$ cat config.mk
export PLATFORM = ihp-sg13g2
export DESIGN_NAME = fifo_stream_reader_flat
export DESIGN_NICKNAME = d
export VERILOG_FILES = /design/src/rtl/fifo_stream_reader_pkg.sv /design/src/rtl/fifo_stream_reader_if.sv /design/src/rtl/fifo_stream_reader_stream_buf3.sv /design/src/rtl/fifo_stream_reader.sv /design/src/flat_wrapper.sv
export SDC_FILE = /design/constraint.sdc
export NUM_CORES = 1
export LEC_CHECK = 0
export BUFFER_PORTS_ARGS = -buffer_cell sg13g2_buf_4
export CAP_MARGIN = 20
export CORE_ASPECT_RATIO = 0.7
export CORE_MARGIN = 22
export CORE_UTILIZATION = 45
export DETAILED_ROUTE_END_ITERATION = 12
export PLACE_DENSITY = 0.67
export RECOVER_POWER = 25
export SKIP_LAST_GASP = 1
export SLEW_MARGIN = 5
export SYNTH_ARGS = -nofsm -noshare
export SYNTH_HDL_FRONTEND = slang
export SYNTH_SLANG_ARGS = --single-unit
$ cat constraint.sdc
create_clock -name rclk -period 3.1 [get_ports rclk]
set_input_delay 0.31 -clock rclk [delete_from_list [all_inputs] [get_ports rclk]]
set_output_delay 0.31 -clock rclk [all_outputs]
set_load 0.01 [all_outputs]
$ cat src/rtl/fifo_stream_reader_pkg.sv
// Shared constants and helpers for the FIFO stream reader and its 3-entry buffer.
package fifo_reader_pkg;

   localparam int unsigned BUF_DEPTH  = 3;
   localparam int unsigned DATA_WIDTH = 8;
   localparam int unsigned CNT_WIDTH  = 16;

   typedef logic [1:0] ptr_t;

   // Circular pointer advance over BUF_DEPTH slots.
   function automatic ptr_t ptr_inc(input ptr_t p);
      return (p == ptr_t'(BUF_DEPTH - 1)) ? '0 : p + 2'd1;
   endfunction

endpackage

$ cat src/rtl/fifo_stream_reader_if.sv
// FIFO read port plus output stream handshake, bundled for the reader.
interface fifo_stream_reader_if
   import fifo_reader_pkg::*;
#(
   parameter int unsigned data_width = DATA_WIDTH
);
   logic                  empty;
   logic                  r_en;
   logic [data_width-1:0] fifo_data;
   logic [data_width-1:0] m_data;
   logic                  m_valid;
   logic                  m_ready;

   modport master (
      input  empty, fifo_data, m_ready,
      output r_en, m_data, m_valid
   );

   modport slave (
      output empty, fifo_data, m_ready,
      input  r_en, m_data, m_valid
   );
endinterface

$ cat src/rtl/fifo_stream_reader_stream_buf3.sv
// 3-entry in-order buffer with registered occupancy and head/tail pointers.
module stream_buf3
   import fifo_reader_pkg::*;
#(
   parameter int unsigned data_width = DATA_WIDTH
) (
   input  logic                  clk,
   input  logic                  rst_n,
   input  logic                  push,
   input  logic                  pop,
   input  logic [data_width-1:0] din,
   output logic [data_width-1:0] dout,
   output logic [1:0]            occ
);

   logic [data_width-1:0] mem [BUF_DEPTH];
   ptr_t                  head;
   ptr_t                  tail;

   always_ff @(posedge clk) begin
      if (!rst_n) begin
         head <= '0;
         tail <= '0;
         occ  <= '0;
      end else begin
         if (push) tail <= ptr_inc(tail);
         if (pop)  head <= ptr_inc(head);
         case ({push, pop})
            2'b10:   occ <= occ + 2'd1;
            2'b01:   occ <= occ - 2'd1;
            default: occ <= occ;
         endcase
      end
   end

   // Storage is not reset; contents are don't-care until pushed.
   always_ff @(posedge clk) begin
      if (push) mem[tail] <= din;
   end

   assign dout = mem[head];

endmodule

$ cat src/rtl/fifo_stream_reader.sv
// Credit-based FIFO reader: keeps at most 3 words buffered or in flight, streams them out.
module fifo_stream_reader
   import fifo_reader_pkg::*;
#(
   parameter int unsigned data_width = DATA_WIDTH,
   parameter int unsigned cnt_width  = CNT_WIDTH
) (
   input  logic                 rclk,
   input  logic                 rrst_n,
   fifo_stream_reader_if.master bus,
   output logic [cnt_width-1:0] rd_count
);

   logic       infl;
   logic [1:0] occ;
   logic [2:0] credit_used;
   logic       pop;

   // r_en is gated by reset so it stays low while rrst_n is held.
   assign credit_used = {1'b0, occ} + {2'b00, infl};
   assign bus.r_en    = rrst_n && !bus.empty && (credit_used < 3'(BUF_DEPTH));
   assign bus.m_valid = (occ != '0);
   assign pop         = bus.m_valid && bus.m_ready;

   always_ff @(posedge rclk) begin
      if (!rrst_n) begin
         infl     <= 1'b0;
         rd_count <= '0;
      end else begin
         infl <= bus.r_en;
         if (pop) rd_count <= rd_count + cnt_width'(1);
      end
   end

   stream_buf3 #(
      .data_width (data_width)
   ) u_buf (
      .clk   (rclk),
      .rst_n (rrst_n),
      .push  (infl),
      .pop   (pop),
      .din   (bus.fifo_data),
      .dout  (bus.m_data),
      .occ   (occ)
   );

endmodule
$ cat src/flat_wrapper.sv
// flat-port wrapper written by rule: the top's interface ports become plain ports
module fifo_stream_reader_flat import fifo_reader_pkg::*;
#(
   parameter int unsigned data_width = DATA_WIDTH,
   parameter int unsigned cnt_width  = CNT_WIDTH
)
  (rclk, rrst_n, rd_count, bus_empty, bus_fifo_data, bus_m_ready, bus_r_en, bus_m_data, bus_m_valid);
  fifo_stream_reader_if #(.data_width(data_width)) bus_i ();
  input  logic rclk;
  input  logic rrst_n;
  output logic [cnt_width-1:0] rd_count;
  input wire logic [$bits(bus_i.empty)-1:0] bus_empty;
  input wire logic [$bits(bus_i.fifo_data)-1:0] bus_fifo_data;
  input wire logic [$bits(bus_i.m_ready)-1:0] bus_m_ready;
  output wire logic [$bits(bus_i.r_en)-1:0] bus_r_en;
  output wire logic [$bits(bus_i.m_data)-1:0] bus_m_data;
  output wire logic [$bits(bus_i.m_valid)-1:0] bus_m_valid;
  assign bus_i.empty = bus_empty;
  assign bus_i.fifo_data = bus_fifo_data;
  assign bus_i.m_ready = bus_m_ready;
  assign bus_r_en = bus_i.r_en;
  assign bus_m_data = bus_i.m_data;
  assign bus_m_valid = bus_i.m_valid;
  fifo_stream_reader #(.data_width(data_width), .cnt_width(cnt_width)) u_core (.rclk(rclk), .rrst_n(rrst_n), .bus(bus_i), .rd_count(rd_count));
endmodule
Yosys cells after proc, flatten, opt, wreduce, memory -nomap -nowiden:

Memories as Yosys holds them, arrays and structs flattened. A register that Yosys moved wholly into a read port is not among the register bits.
Index checks and enable logic that the tools add are counted.
W data, S select, Z words.

* $lt $le $gt $ge: 1
* equal/unequal tests: 4
* muxes and demuxes: 7
* add/subtract/negate cells: 6
* reduce and logical (&&, ||, !) cells: 6

Operators with widths (number)
* $add A16 B1 Y16 const B: 1
* $mux W2: 4
* $add A2 B1 Y2 const B: 3
* $eq A2 B2 Y1 const B: 3
* $pmux W2 S2: 1
* $reduce_bool A2 Y1: 2
* $add A2 B1 Y3: 1
* $logic_and A1 B1 Y1: 3
* $lt A3 B2 Y1 const B: 1
* $eq A2 B1 Y1 const B: 1
* $mux W1: 2
* $sub A2 B1 Y2 const B: 1
* $logic_not A1 Y1: 1

* output and inout bits: 26
* flip-flop bits (word level): 23
* RAM bits: 24
* memories: 1

Memories
* u_core.u_buf.mem: words 3, width 8, rd ports 1, clocked after Yosys merged registers in 1, write ports 1, RTL line fifo_stream_reader_stream_buf3.sv:16 `logic [data_width-1:0] mem [BUF_DEPTH];`

Depth between registers and ports, before layout:

Gate-level depths: netlist (run 1).

* depth in word-level cells: 4
* depth in mapped cells: 5
* gate-level depth less buffers: 4

Hierarchy:

From an unflattened synthesis (run 1), not the netlist that was laid out.

* cell total of the unflattened synthesis: 213
* area, all modules: 4205.7 um^2

Modules (own cells, without submodules)
* stream_buf3: seq. area each 1567.6 um^2, cells each 119, area an instance 2600.0 um^2, instances 1
* fifo_stream_reader: seq. area each 832.8 um^2, cells each 94, area an instance 1605.7 um^2, instances 1

Worst setup path after synthesis (run 1):

No wires, ideal clock.

* path type: flip-flop to flip-flop
* start: register u_core.rd_count[1]
* end: register u_core.rd_count[10]
* data required time: 2.974 ns
* clock period less this slack: 1.037 ns
* stages on the path, launching flop included: 6
* data arrival time: 0.910 ns
* path slack: 2.063 ns
* library setup time: 0.126 ns
* cell sequence: dfrbpq_1 nand3_1 or4_1 buf_4 or3_1 a21oi_1

* cells in the longest elaborated chain, start to end: 1

RTL lines
* start, declared: RTL line fifo_stream_reader.sv:11 `output logic [cnt_width-1:0] rd_count`
* start signal, assigned: RTL line fifo_stream_reader.sv:31 `if (pop) rd_count <= rd_count + cnt_width'(1);`
* $add A16 B1 Y16: RTL line fifo_stream_reader.sv:31

No other way between the ends.
A chain may end at the register's enable or synchronous reset.

Worst setup path after layout (run 1):

* start: register u_core.rd_count[1]
* end: register u_core.rd_count[8]

The elaborated chain is that of the path after synthesis.

==> results of run 1 <==
## power groups by stage
stage                     logic (W)  clock network (W)  registers [W]
after global routing       0.000150           0.000287       0.000976
final                      0.000136           0.000253       0.000972
after floorplan           0.0000855                  0       0.000975
after global placement     0.000136                  0       0.000981
after CTS                  0.000139           0.000263       0.000973
after detailed placement   0.000138                  0       0.000985
## cells in the final DEF (no fill, tap or decap), drive strengths merged
master	count
buf	53
dfrbpq	49
tiehi	49
mux2	27
a21oi	20
nor2	18
inv	17
nand2	16
o21ai	16
nor2b	8
xnor2	8
nor3	5
or3	5
and2	4
nand3	4
dlygate4sd2	4
nand4	3
nand3b	2
and4	2
nor4	2
or4	2
or2	1
xor2	1
## worst reg2reg max path, stage by stage (launching register included)
cell and delay, ns:
dfrbpq_1 0.23, nand3_1 0.26, or4_1 0.33, buf_1 0.17, or3_2 0.19, a21oi_1 0.07
## registers in the layout, summed over array words and instances, names as in the netlist, named ones only
name and flops:
u_core.infl 1, u_core.rd_count 16, u_core.u_buf.occ 2, u_core.u_buf.head 2, u_core.u_buf.mem 24, u_core.u_buf.tail 2
## cells by family after synthesis
kind of cell              after synthesis
and+or+nand+nor                        72
DFF                                    49
AOI/OAI and AO/OA                      36
muxes                                  27
buffers and inverters                  18
xor gates and xnor gates                9
other                                   1
## metrics by stage
step / std cells / power [W]
after detailed placement: 300 / 0.00112
after global routing: 316 / 0.00141
after global placement: 300 / 0.00112
after floorplan: 260 / 0.00106
after CTS: 316 / 0.00138
final: 316 / 0.00136
## layout make-up
| cell class | instances | area, sq um |
|---|---|---|
| Clock buffer | 9 | 131 |
| Clock inverter | 7 | 38.1 |
| Fill cell | 506 | 3880 |
| Inverter | 10 | 54.4 |
| Multi-Input combinational cell | 144 | 1610 |
| Sequential cell | 49 | 2400 |
| Tie cell | 49 | 356 |
| Timing Repair Buffer | 48 | 595 |
## metal layers
layer	share of wire, %	track usage [%]	vias up
Metal4	0.37	0	0
Metal5	0	0	-
Metal3	43	7.86	8
Metal2	56	12.2	661
Metal1	-	-	922
## final timing paths
check | start | slack [ns] | depth (start not counted) | end
worst max-delay path | u_core.rd_count[1]$_SDFFE_PN0P_ | 1.73 | 5 | u_core.rd_count[8]$_SDFFE_PN0P_
worst min-delay path | bus_empty | 0.27 | 3 | u_core.infl$_SDFF_PN0_
worst max register to register | u_core.rd_count[1]$_SDFFE_PN0P_ | 1.73 | 5 | u_core.rd_count[8]$_SDFFE_PN0P_
worst min register to register | u_core.u_buf.mem[0][1]$_DFFE_PP_ | 0.32 | 1 | u_core.u_buf.mem[0][1]$_DFFE_PP_
==> impl_metrics.yaml, run 1 <==
synth:
  synth.area.top_cells: "dfrbpq_1 58%, mux2_1 12%, a21oi_1 4.4%, o21ai_1 3.5%, nor2_1 3.2%"
  synth.distinct_cells: 27
  yosysSeqAreaShare_pct: 57.9
  yosys-top-cells-count: "49 x dfrbpq_1, 27 x mux2_1, 20 x a21oi_1, 18 x nor2_1"
  ys.flop_type: "dfrbpq_1"
  yosys.area.top_type: "dfrbpq_1"
  synth_simple_gate_area_share_pct: 16.2
  yosysTopAreaCellShare_pct: 57.9
  avgSynthCellArea_sq_um: 19.6
  synthXorXnorAreaFrac_pct: 3.15
  synth.most_common_cell: "dfrbpq_1"
  yosysWarnings: 1
  syn_area_sq_um: 4150
  synthCells: 212
  ys_ff_latch: 49
  synth-compound-area-share_pct: 7.88
  synth_comb_area_leader: "simple AND/OR/NAND/NOR gates"
  synthMuxAreaShare_pct: 11.8
power_and_ir_drop:
  ir_drop_mv: 3.93
  clkPwrFrac_pct: 18.6
  share_seq_of_total_power_pct: 71.4
  p_leak_nw: 265
  pwr-share-comb_pct: 10.0
  p_sw_share_pct: 16.0
  switchingPower_w: 0.000218
  p_int_w: 0.00114
  power-per-cell-area_nw_per_um2: 262
timing:
  worstMarginPinSlew_ns: 0.510
  hold_violations: 0
  fin_crit_sh_pct: 44.3
  relSlewSlack_pct: 79.7
  period_needed_ns: 1.37
  hold_slack_ns: 0.269
  slew_viol_final: 0
  drv_fanout: 0
  rsz0062_at_grt: "false"
  clock-skew-final_ns: 0.00548
  setup_viol: 0
  fin_tns_setup_ns: 0
  setup_ws_ns: 1.73
  fmaxAchievable_mhz: 729
clocking:
  root_buffer: "buf_4"
  clk_pin_slew_worst_paths_ns: 0.05
  ctsLongestPathBuffers: 2
  cts.sinks: 49
  cts_setup_buffers: 0
  cts_max_level: 3
  clk-insertion-delay-late_ns: 0.23
  ctsResizeCount: 0
  cts_made_buffers: 9
  cts_tree: "done"
  cts_hold_buffers: 0
global_routing:
  grt_pass1_wl_mm: 10.8
  grt_pass1_vias: 1733
  overflow: 0
  track_usage_pct: 4.87
  antenna_found_initial: 0
  grt_max_degree: 9
floorplan:
  die_y_um: 124
  die-area_sq_um: 19700
  fp.dieW_um: 159
  core_sq_um: 9070
  row_count: 21
  initial_core_util_pct: 45.7
  well_tap_count: 0
  io_pins: 38
detailed_routing:
  dr_wl_metal3_mm: 2.90
  wire_per_inst_um: 21.3
  wl_mm: 6.73
  drc: 0
  metal4WireLength_um: 25
  routed_via_density: 5.03
  drt_iter0_drc: 50
  drtPass1Iterations: 4
  drtAntennaViolNets: 0
  vias: 1591
  wl_metal2_mm: 3.80
setup_path:
  path_class: "flop to flop"
  cp_slowest_cell: "or4_1"
  arrival_ns: 1.48
  worstPathRequired_ns: 3.21
  cpPeakStageDelay_ns: 0.32
  cp_top_family: "simple AND/OR/NAND/NOR gates"
  cp_cell_sequence: "nand3_1 > or4_1 > buf_1 > or3_2 > a21oi_1"
  endpoint_kind: "flop"
  cp_max_fo: 7
  critPathBufInv: 1
  critPathLaunchType: "flop"
finish:
  final_util_pct: 57.2
  nNetsFinal: 323
  design_area_sq_um: 5190
  syn_to_final_growth_pct: 25.1
  layout-drive-gt1-share_pct: 13.6
  antenna_cells: 0
placement:
  placed_area_sq_um: 5050
  portBuffers: 37
  hpwl_mm: 5.30
  globalplace.congestion: 0.493
  place_ws_ns: 1.72
job:
  max_cap_violations: 0
worst_hold_path:
  worstHoldPathType: "input pin to flop"
outcome:
  status: "finished, final reports clean"
(Power assumes the default switching activity.)
==> run 2: changes to the inputs <==
==> constraint.sdc (replaced) <==
create_clock -name rclk -period 1.3 [get_ports rclk]
set_input_delay 0.13 -clock rclk [delete_from_list [all_inputs] [get_ports rclk]]
set_output_delay 0.13 -clock rclk [all_outputs]
set_load 0.01 [all_outputs]
==> run 2 against run 1 <==
Net effect: hold slack worse by 0.18 ns; register-to-register slack lost 1.6 ns; global-route usage grew 0.10 points; via count is 2.5% higher; critical path depth is the same; routed wire length fell by 0.19%; clock skew grew 0.0035 ns; final cell count up 1.3%; flip-flop and latch count unchanged; maximum frequency increased by 13%; setup slack got worse by 1.6 ns.
==> impl_metrics.yaml, run 2 (synthesis gave the netlist of run 1 again) <==
setup_path:
  reg2reg_depth: 5
  cp_cell_sequence: "o21ai_1 > or4_1 > buf_1 > or3_1 > a21oi_1"
  worstPathRequired_ns: 1.41
  r2r_setup_slack_ns: 0.09
  cpPeakStageDelay_ns: 0.32
  critPathLaunchType: "flop"
  arrival_ns: 1.32
  endpoint_kind: "flop"
  r2r-start: "u_core.u_buf.occ[0]$_SDFFE_PN0P_"
  cp_max_fo: 7
  cp_slowest_cell: "or4_1"
  r2r_end: "u_core.rd_count[10]$_SDFFE_PN0P_"
  path_class: "flop to flop"
power_and_ir_drop:
  p_sw_share_pct: 16.2
  clkPwrFrac_pct: 18.7
  share_seq_of_total_power_pct: 71.2
  p_int_w: 0.00273
  power-per-cell-area_nw_per_um2: 624
  p_leak_nw: 264
  ir_drop_mv: 4.62
  pwr-share-comb_pct: 10.1
  switchingPower_w: 0.000528
clocking:
  clk-insertion-delay-late_ns: 0.24
  root_buffer: "buf_4"
  cts_hold_buffers: 0
  cts.sinks: 49
  cts_tree: "done"
  ctsLongestPathBuffers: 2
  clk_pin_slew_worst_paths_ns: 0.05
  cts_setup_buffers: 0
  cts_max_level: 3
  cts_made_buffers: 9
  ctsResizeCount: 0
finish:
  nNetsFinal: 327
  fin_cells: 320
  top_regs: "u_core.u_buf.mem: 24 flops, u_core.rd_count: 16 flops"
  antenna_cells: 0
  syn_to_final_growth_pct: 25.8
  layout-drive-gt1-share_pct: 11.6
  fillCellCount: 493
  regMostFlops: "u_core.u_buf.mem"
  mostFrequentLayoutCells: "49 x dfrbpq_1, 49 x tiehi, 31 x buf_4"
  largest_register_ffs: 24
global_routing:
  grt_pass1_vias: 1776
  track_usage_pct: 4.98
  grt_pass1_wl_mm: 11.0
  grt_max_degree: 9
  antenna_found_initial: 0
  overflow: 0
detailed_routing:
  metal4WireLength_um: 16
  wl_metal2_mm: 3.68
  vias: 1631
  highest_layer: "Metal4"
  dr_wl_metal3_mm: 3.02
  drtPass1Iterations: 4
  drt_iter0_drc: 77
  routed_via_density: 5.10
  wl_mm: 6.72
  drc: 0
  wire_per_inst_um: 21.0
  drtAntennaViolNets: 0
worst_hold_path:
  worstHoldPathType: "input pin to flop"
  min_path_cells: 2
  worstHoldStart: "bus_fifo_data[1]"
  min_to: "u_core.u_buf.mem[1][1]$_DFFE_PP_"
floorplan:
  die-area_sq_um: 19700
  io_pins: 38
  die_y_um: 124
  core_sq_um: 9070
  fp.dieW_um: 159
  row_count: 21
  well_tap_count: 0
  initial_core_util_pct: 45.7
placement:
  portBuffers: 37
  globalplace.congestion: 0.495
  hpwl_mm: 5.27
  dp_cells: 304
timing:
  rsz0062_at_grt: "false"
  worstMarginPinSlew_ns: 0.540
  hold_violations: 0
  fmaxAchievable_mhz: 827
  drv_fanout: 0
  clock-skew-final_ns: 0.00902
  setup_viol: 0
  period_needed_ns: 1.21
  fin_tns_setup_ns: 0
  relSlewSlack_pct: 78.5
  fin_crit_sh_pct: 93.0
  slew_viol_final: 0
outcome:
  status: "finished, final reports clean"
job:
  max_cap_violations: 0
==> run 2: power by group through the flow <==
stage	Clock, W	Combinational (W)	Sequential, W
floorplan	0	0.000204	0.00232
global placement	0	0.000327	0.00234
detailed placement	0	0.000330	0.00235
CTS	0.000634	0.000334	0.00232
global route	0.000691	0.000365	0.00233
finish	0.000610	0.000328	0.00232
==> run 2: worst max path at each step <==
stage | startpoint | end | slack, ns | cells past startpoint
6_report | u_core.u_buf.occ[0]$_SDFFE_PN0P_ | u_core.rd_count[10]$_SDFFE_PN0P_ | 0.09 | 5
5_1_grt | u_core.u_buf.occ[0]$_SDFFE_PN0P_ | u_core.rd_count[10]$_SDFFE_PN0P_ | 0.05 | 5
4_1_cts | u_core.u_buf.occ[0]$_SDFFE_PN0P_ | u_core.rd_count[10]$_SDFFE_PN0P_ | 0.10 | 5
3_5_place_dp | u_core.u_buf.occ[0]$_SDFFE_PN0P_ | u_core.rd_count[10]$_SDFFE_PN0P_ | 0.13 | 5
3_3_place_gp | u_core.u_buf.occ[0]$_SDFFE_PN0P_ | u_core.rd_count[9]$_SDFFE_PN0P_ | 0.16 | 5
2_1_floorplan | u_core.rd_count[1]$_SDFFE_PN0P_ | u_core.rd_count[10]$_SDFFE_PN0P_ | 0.26 | 5
==> run 2: stage by stage <==
stage	setup slack (ns)	util, %	hold WS, ns	cell area [sq um]	power [W]
floorplan	0.263	-	0.250	4490	0.00253
global placement	0.163	56.0	0.307	5080	0.00267
detailed placement	0.131	56.0	0.309	5080	0.00268
CTS	0.103	57.8	0.0764	5250	0.00329
global route	0.0501	57.5	0.0628	5220	0.00338
finish	0.0911	57.5	0.0875	5220	0.00326
==> run 2: cell type report <==
type	count	area [sq um]	area share, %
flip-flops and latches	49	2400	46.0
multi-input cells	144	1620	31.0
repair buffers	52	619	11.9
tie cells	49	356	6.82
clock buffers	9	131	2.50
inverters	10	54.4	1.04
clock inverters	7	38.1	0.730
==> run 2: metal layers <==
| layer | track usage, % | up-vias |
|---|---|---|
| Metal4 | 0 | 0 |
| Metal2 | 12.2 | 690 |
| Metal1 | - | 935 |
| Metal5 | 0 | - |
| Metal3 | 8.22 | 6 |
==> run 2: critical path: cells and delay by family (launching register included) <==
kind                   cells  cell delay (ns)
AND/OR/NAND/NOR            2             0.47
flip-flops                 1             0.25
buffers and inverters      1             0.15
AO/OA/AOI/OAI              2             0.21
==> run 3: changes to the inputs <==
--- a/config.mk
+++ b/config.mk
@@ -8,7 +8,6 @@
 export BUFFER_PORTS_ARGS = -buffer_cell sg13g2_buf_4
 export CAP_MARGIN = 20
 export CORE_ASPECT_RATIO = 0.7
-export CORE_MARGIN = 22
 export CORE_UTILIZATION = 45
 export DETAILED_ROUTE_END_ITERATION = 12
 export PLACE_DENSITY = 0.67
==> run 3 against run 2 <==
Net effect: register-to-register slack improved by 0.02 ns; via count grew 1.5%; utilization is 3.0 points higher; flip-flop and latch count did not move; clock skew decreased by 0.0062 ns; setup slack improved by 0.018 ns; global-route usage up 0.67 points; cell area is 0.14% higher; die area decreased by 13%; combinational power is essentially flat; critical path type unchanged; highest routed layer unchanged.
==> impl_metrics.yaml, run 3 (synthesis gave the netlist of run 1 again) <==
clocking:
  root_buffer: "buf_4"
  cts_setup_buffers: 0
  clk_pin_slew_worst_paths_ns: 0.05
  cts_tree: "done"
  cts_max_level: 3
  clk-insertion-delay-late_ns: 0.24
  cts_hold_buffers: 0
  cts_made_buffers: 9
  cts.sinks: 49
  ctsLongestPathBuffers: 2
  ctsResizeCount: 0
finish:
  mostFrequentLayoutCells: "49 x dfrbpq_1, 49 x tiehi, 33 x buf_4"
  fillCellCount: 455
  syn_to_final_growth_pct: 26.0
  layout-drive-gt1-share_pct: 11.9
  fin_cells: 320
  nNetsFinal: 327
  regMostFlops: "u_core.u_buf.mem"
  final_util_pct: 60.5
  largest_register_ffs: 24
  antenna_cells: 0
  top_regs: "u_core.u_buf.mem: 24 flops, u_core.rd_count: 16 flops"
floorplan:
  io_pins: 38
  die-area_sq_um: 17300
  row_count: 20
  initial_core_util_pct: 48.0
  die_y_um: 115
  core_sq_um: 8640
  well_tap_count: 0
  fp.dieW_um: 150
global_routing:
  grt_max_degree: 9
  grt_pass1_vias: 1779
  use_metal2_pct: 13.3
  overflow: 0
  grt_busiest_layer: "Metal2"
  metal3_usage_pct: 9.57
  use_metal4_pct: 0
  antenna_found_initial: 0
  grt_pass1_wl_mm: 10.9
  track_usage_pct: 5.65
power_and_ir_drop:
  ir_drop_mv: 5.14
  power-per-cell-area_nw_per_um2: 622
  p_leak_nw: 239
detailed_routing:
  drtPass1Iterations: 4
  drc: 0
  vias: 1656
  routed_via_density: 5.18
  drtAntennaViolNets: 0
  wire_per_inst_um: 20.7
  drt_iter0_drc: 53
  wl_mm: 6.61
placement:
  dp_cells: 304
  hpwl_mm: 5.08
  globalplace.congestion: 0.476
  portBuffers: 37
setup_path:
  cp_max_fo: 8
  cp_top_family: "simple AND/OR/NAND/NOR gates"
  endpoint_kind: "flop"
  cp_cell_sequence: "nand3_1 > or4_1 > buf_4 > or3_2 > a21oi_1"
  cp-startpoint: "u_core.rd_count[1]$_SDFFE_PN0P_"
  r2r-start: "u_core.rd_count[1]$_SDFFE_PN0P_"
  path_class: "flop to flop"
  critPathBufInv: 1
  critPathLaunchType: "flop"
  cp_slowest_cell: "or4_1"
  worstPathRequired_ns: 1.41
  r2r_setup_slack_ns: 0.11
  arrival_ns: 1.31
  cpPeakStageDelay_ns: 0.30
timing:
  setup_viol: 0
  fmaxAchievable_mhz: 840
  rsz0062_at_grt: "false"
  fin_crit_sh_pct: 91.6
  hold_violations: 0
  slew_viol_final: 0
  drv_fanout: 0
  period_needed_ns: 1.19
  worstMarginPinSlew_ns: 0.561
  relSlewSlack_pct: 77.6
  clock-skew-final_ns: 0.00281
  fin_tns_setup_ns: 0
outcome:
  status: "finished, final reports clean"
job:
  max_cap_violations: 0
worst_hold_path:
  worstHoldPathType: "input pin to flop"
  worstHoldStart: "bus_empty"
==> run 3: changes by cell type in the layout (fill, tap and decap cells not counted) <==
| cell | delta |
|---|---|
| buf_4 | +2 |
| buf_1 | -2 |
| nor3_2 | -1 |
| nor3_1 | +1 |
==> run 3: report_power, final <==
group,switching [W],internal (W)
clock,0.000334,0.000271
sequential,0.0000596,0.00226
combinational,0.000126,0.000200
==> run 3: path summary, 6_finish.rpt <==
check,depth (start not counted),to
max reg2reg,5,u_core.rd_count[8]$_SDFFE_PN0P_
min,3,u_core.infl$_SDFF_PN0_
max,5,u_core.rd_count[8]$_SDFFE_PN0P_
min reg2reg,1,u_core.u_buf.mem[0][3]$_DFFE_PP_
==> run 3: area by class of cell <==
| type | instances | area, sq um | area share [%] |
|---|---|---|---|
| Clock buffer | 9 | 131 | 2.50 |
| Clock inverter | 7 | 38.1 | 0.729 |
| Inverter | 10 | 54.4 | 1.04 |
| Multi-Input combinational cell | 144 | 1610 | 30.8 |
| Sequential cell | 49 | 2400 | 46.0 |
| Tie cell | 49 | 356 | 6.81 |
| Timing Repair Buffer | 52 | 633 | 12.1 |
==> run 3: through the flow <==
stage | total power (W) | area [sq um] | hold slack (ns) | setup slack, ns
after global placement | 0.00267 | 5080 | 0.306 | 0.176
after detailed placement | 0.00267 | 5080 | 0.309 | 0.127
final | 0.00325 | 5220 | 0.0838 | 0.109
after floorplan | 0.00253 | 4490 | 0.250 | 0.263
after CTS | 0.00328 | 5250 | 0.0689 | 0.102
after global routing | 0.00338 | 5220 | 0.0565 | 0.0103
==> run 3: per-layer routing <==
metal | wire length (um) | part of all wire (%) | up-vias
Metal1 | - | - | 928
Metal2 | 3460 | 52 | 719
Metal5 | 0 | 0 | -
Metal3 | 3090 | 47 | 9
Metal4 | 63 | 0.95 | 0
==> run 3: worst reg2reg max path: stages, from the launching register on <==
cell,delay (ns)
dfrbpq_1,0.22
nand3_1,0.19
or4_1,0.30
buf_4,0.13
or3_2,0.16
a21oi_1,0.07
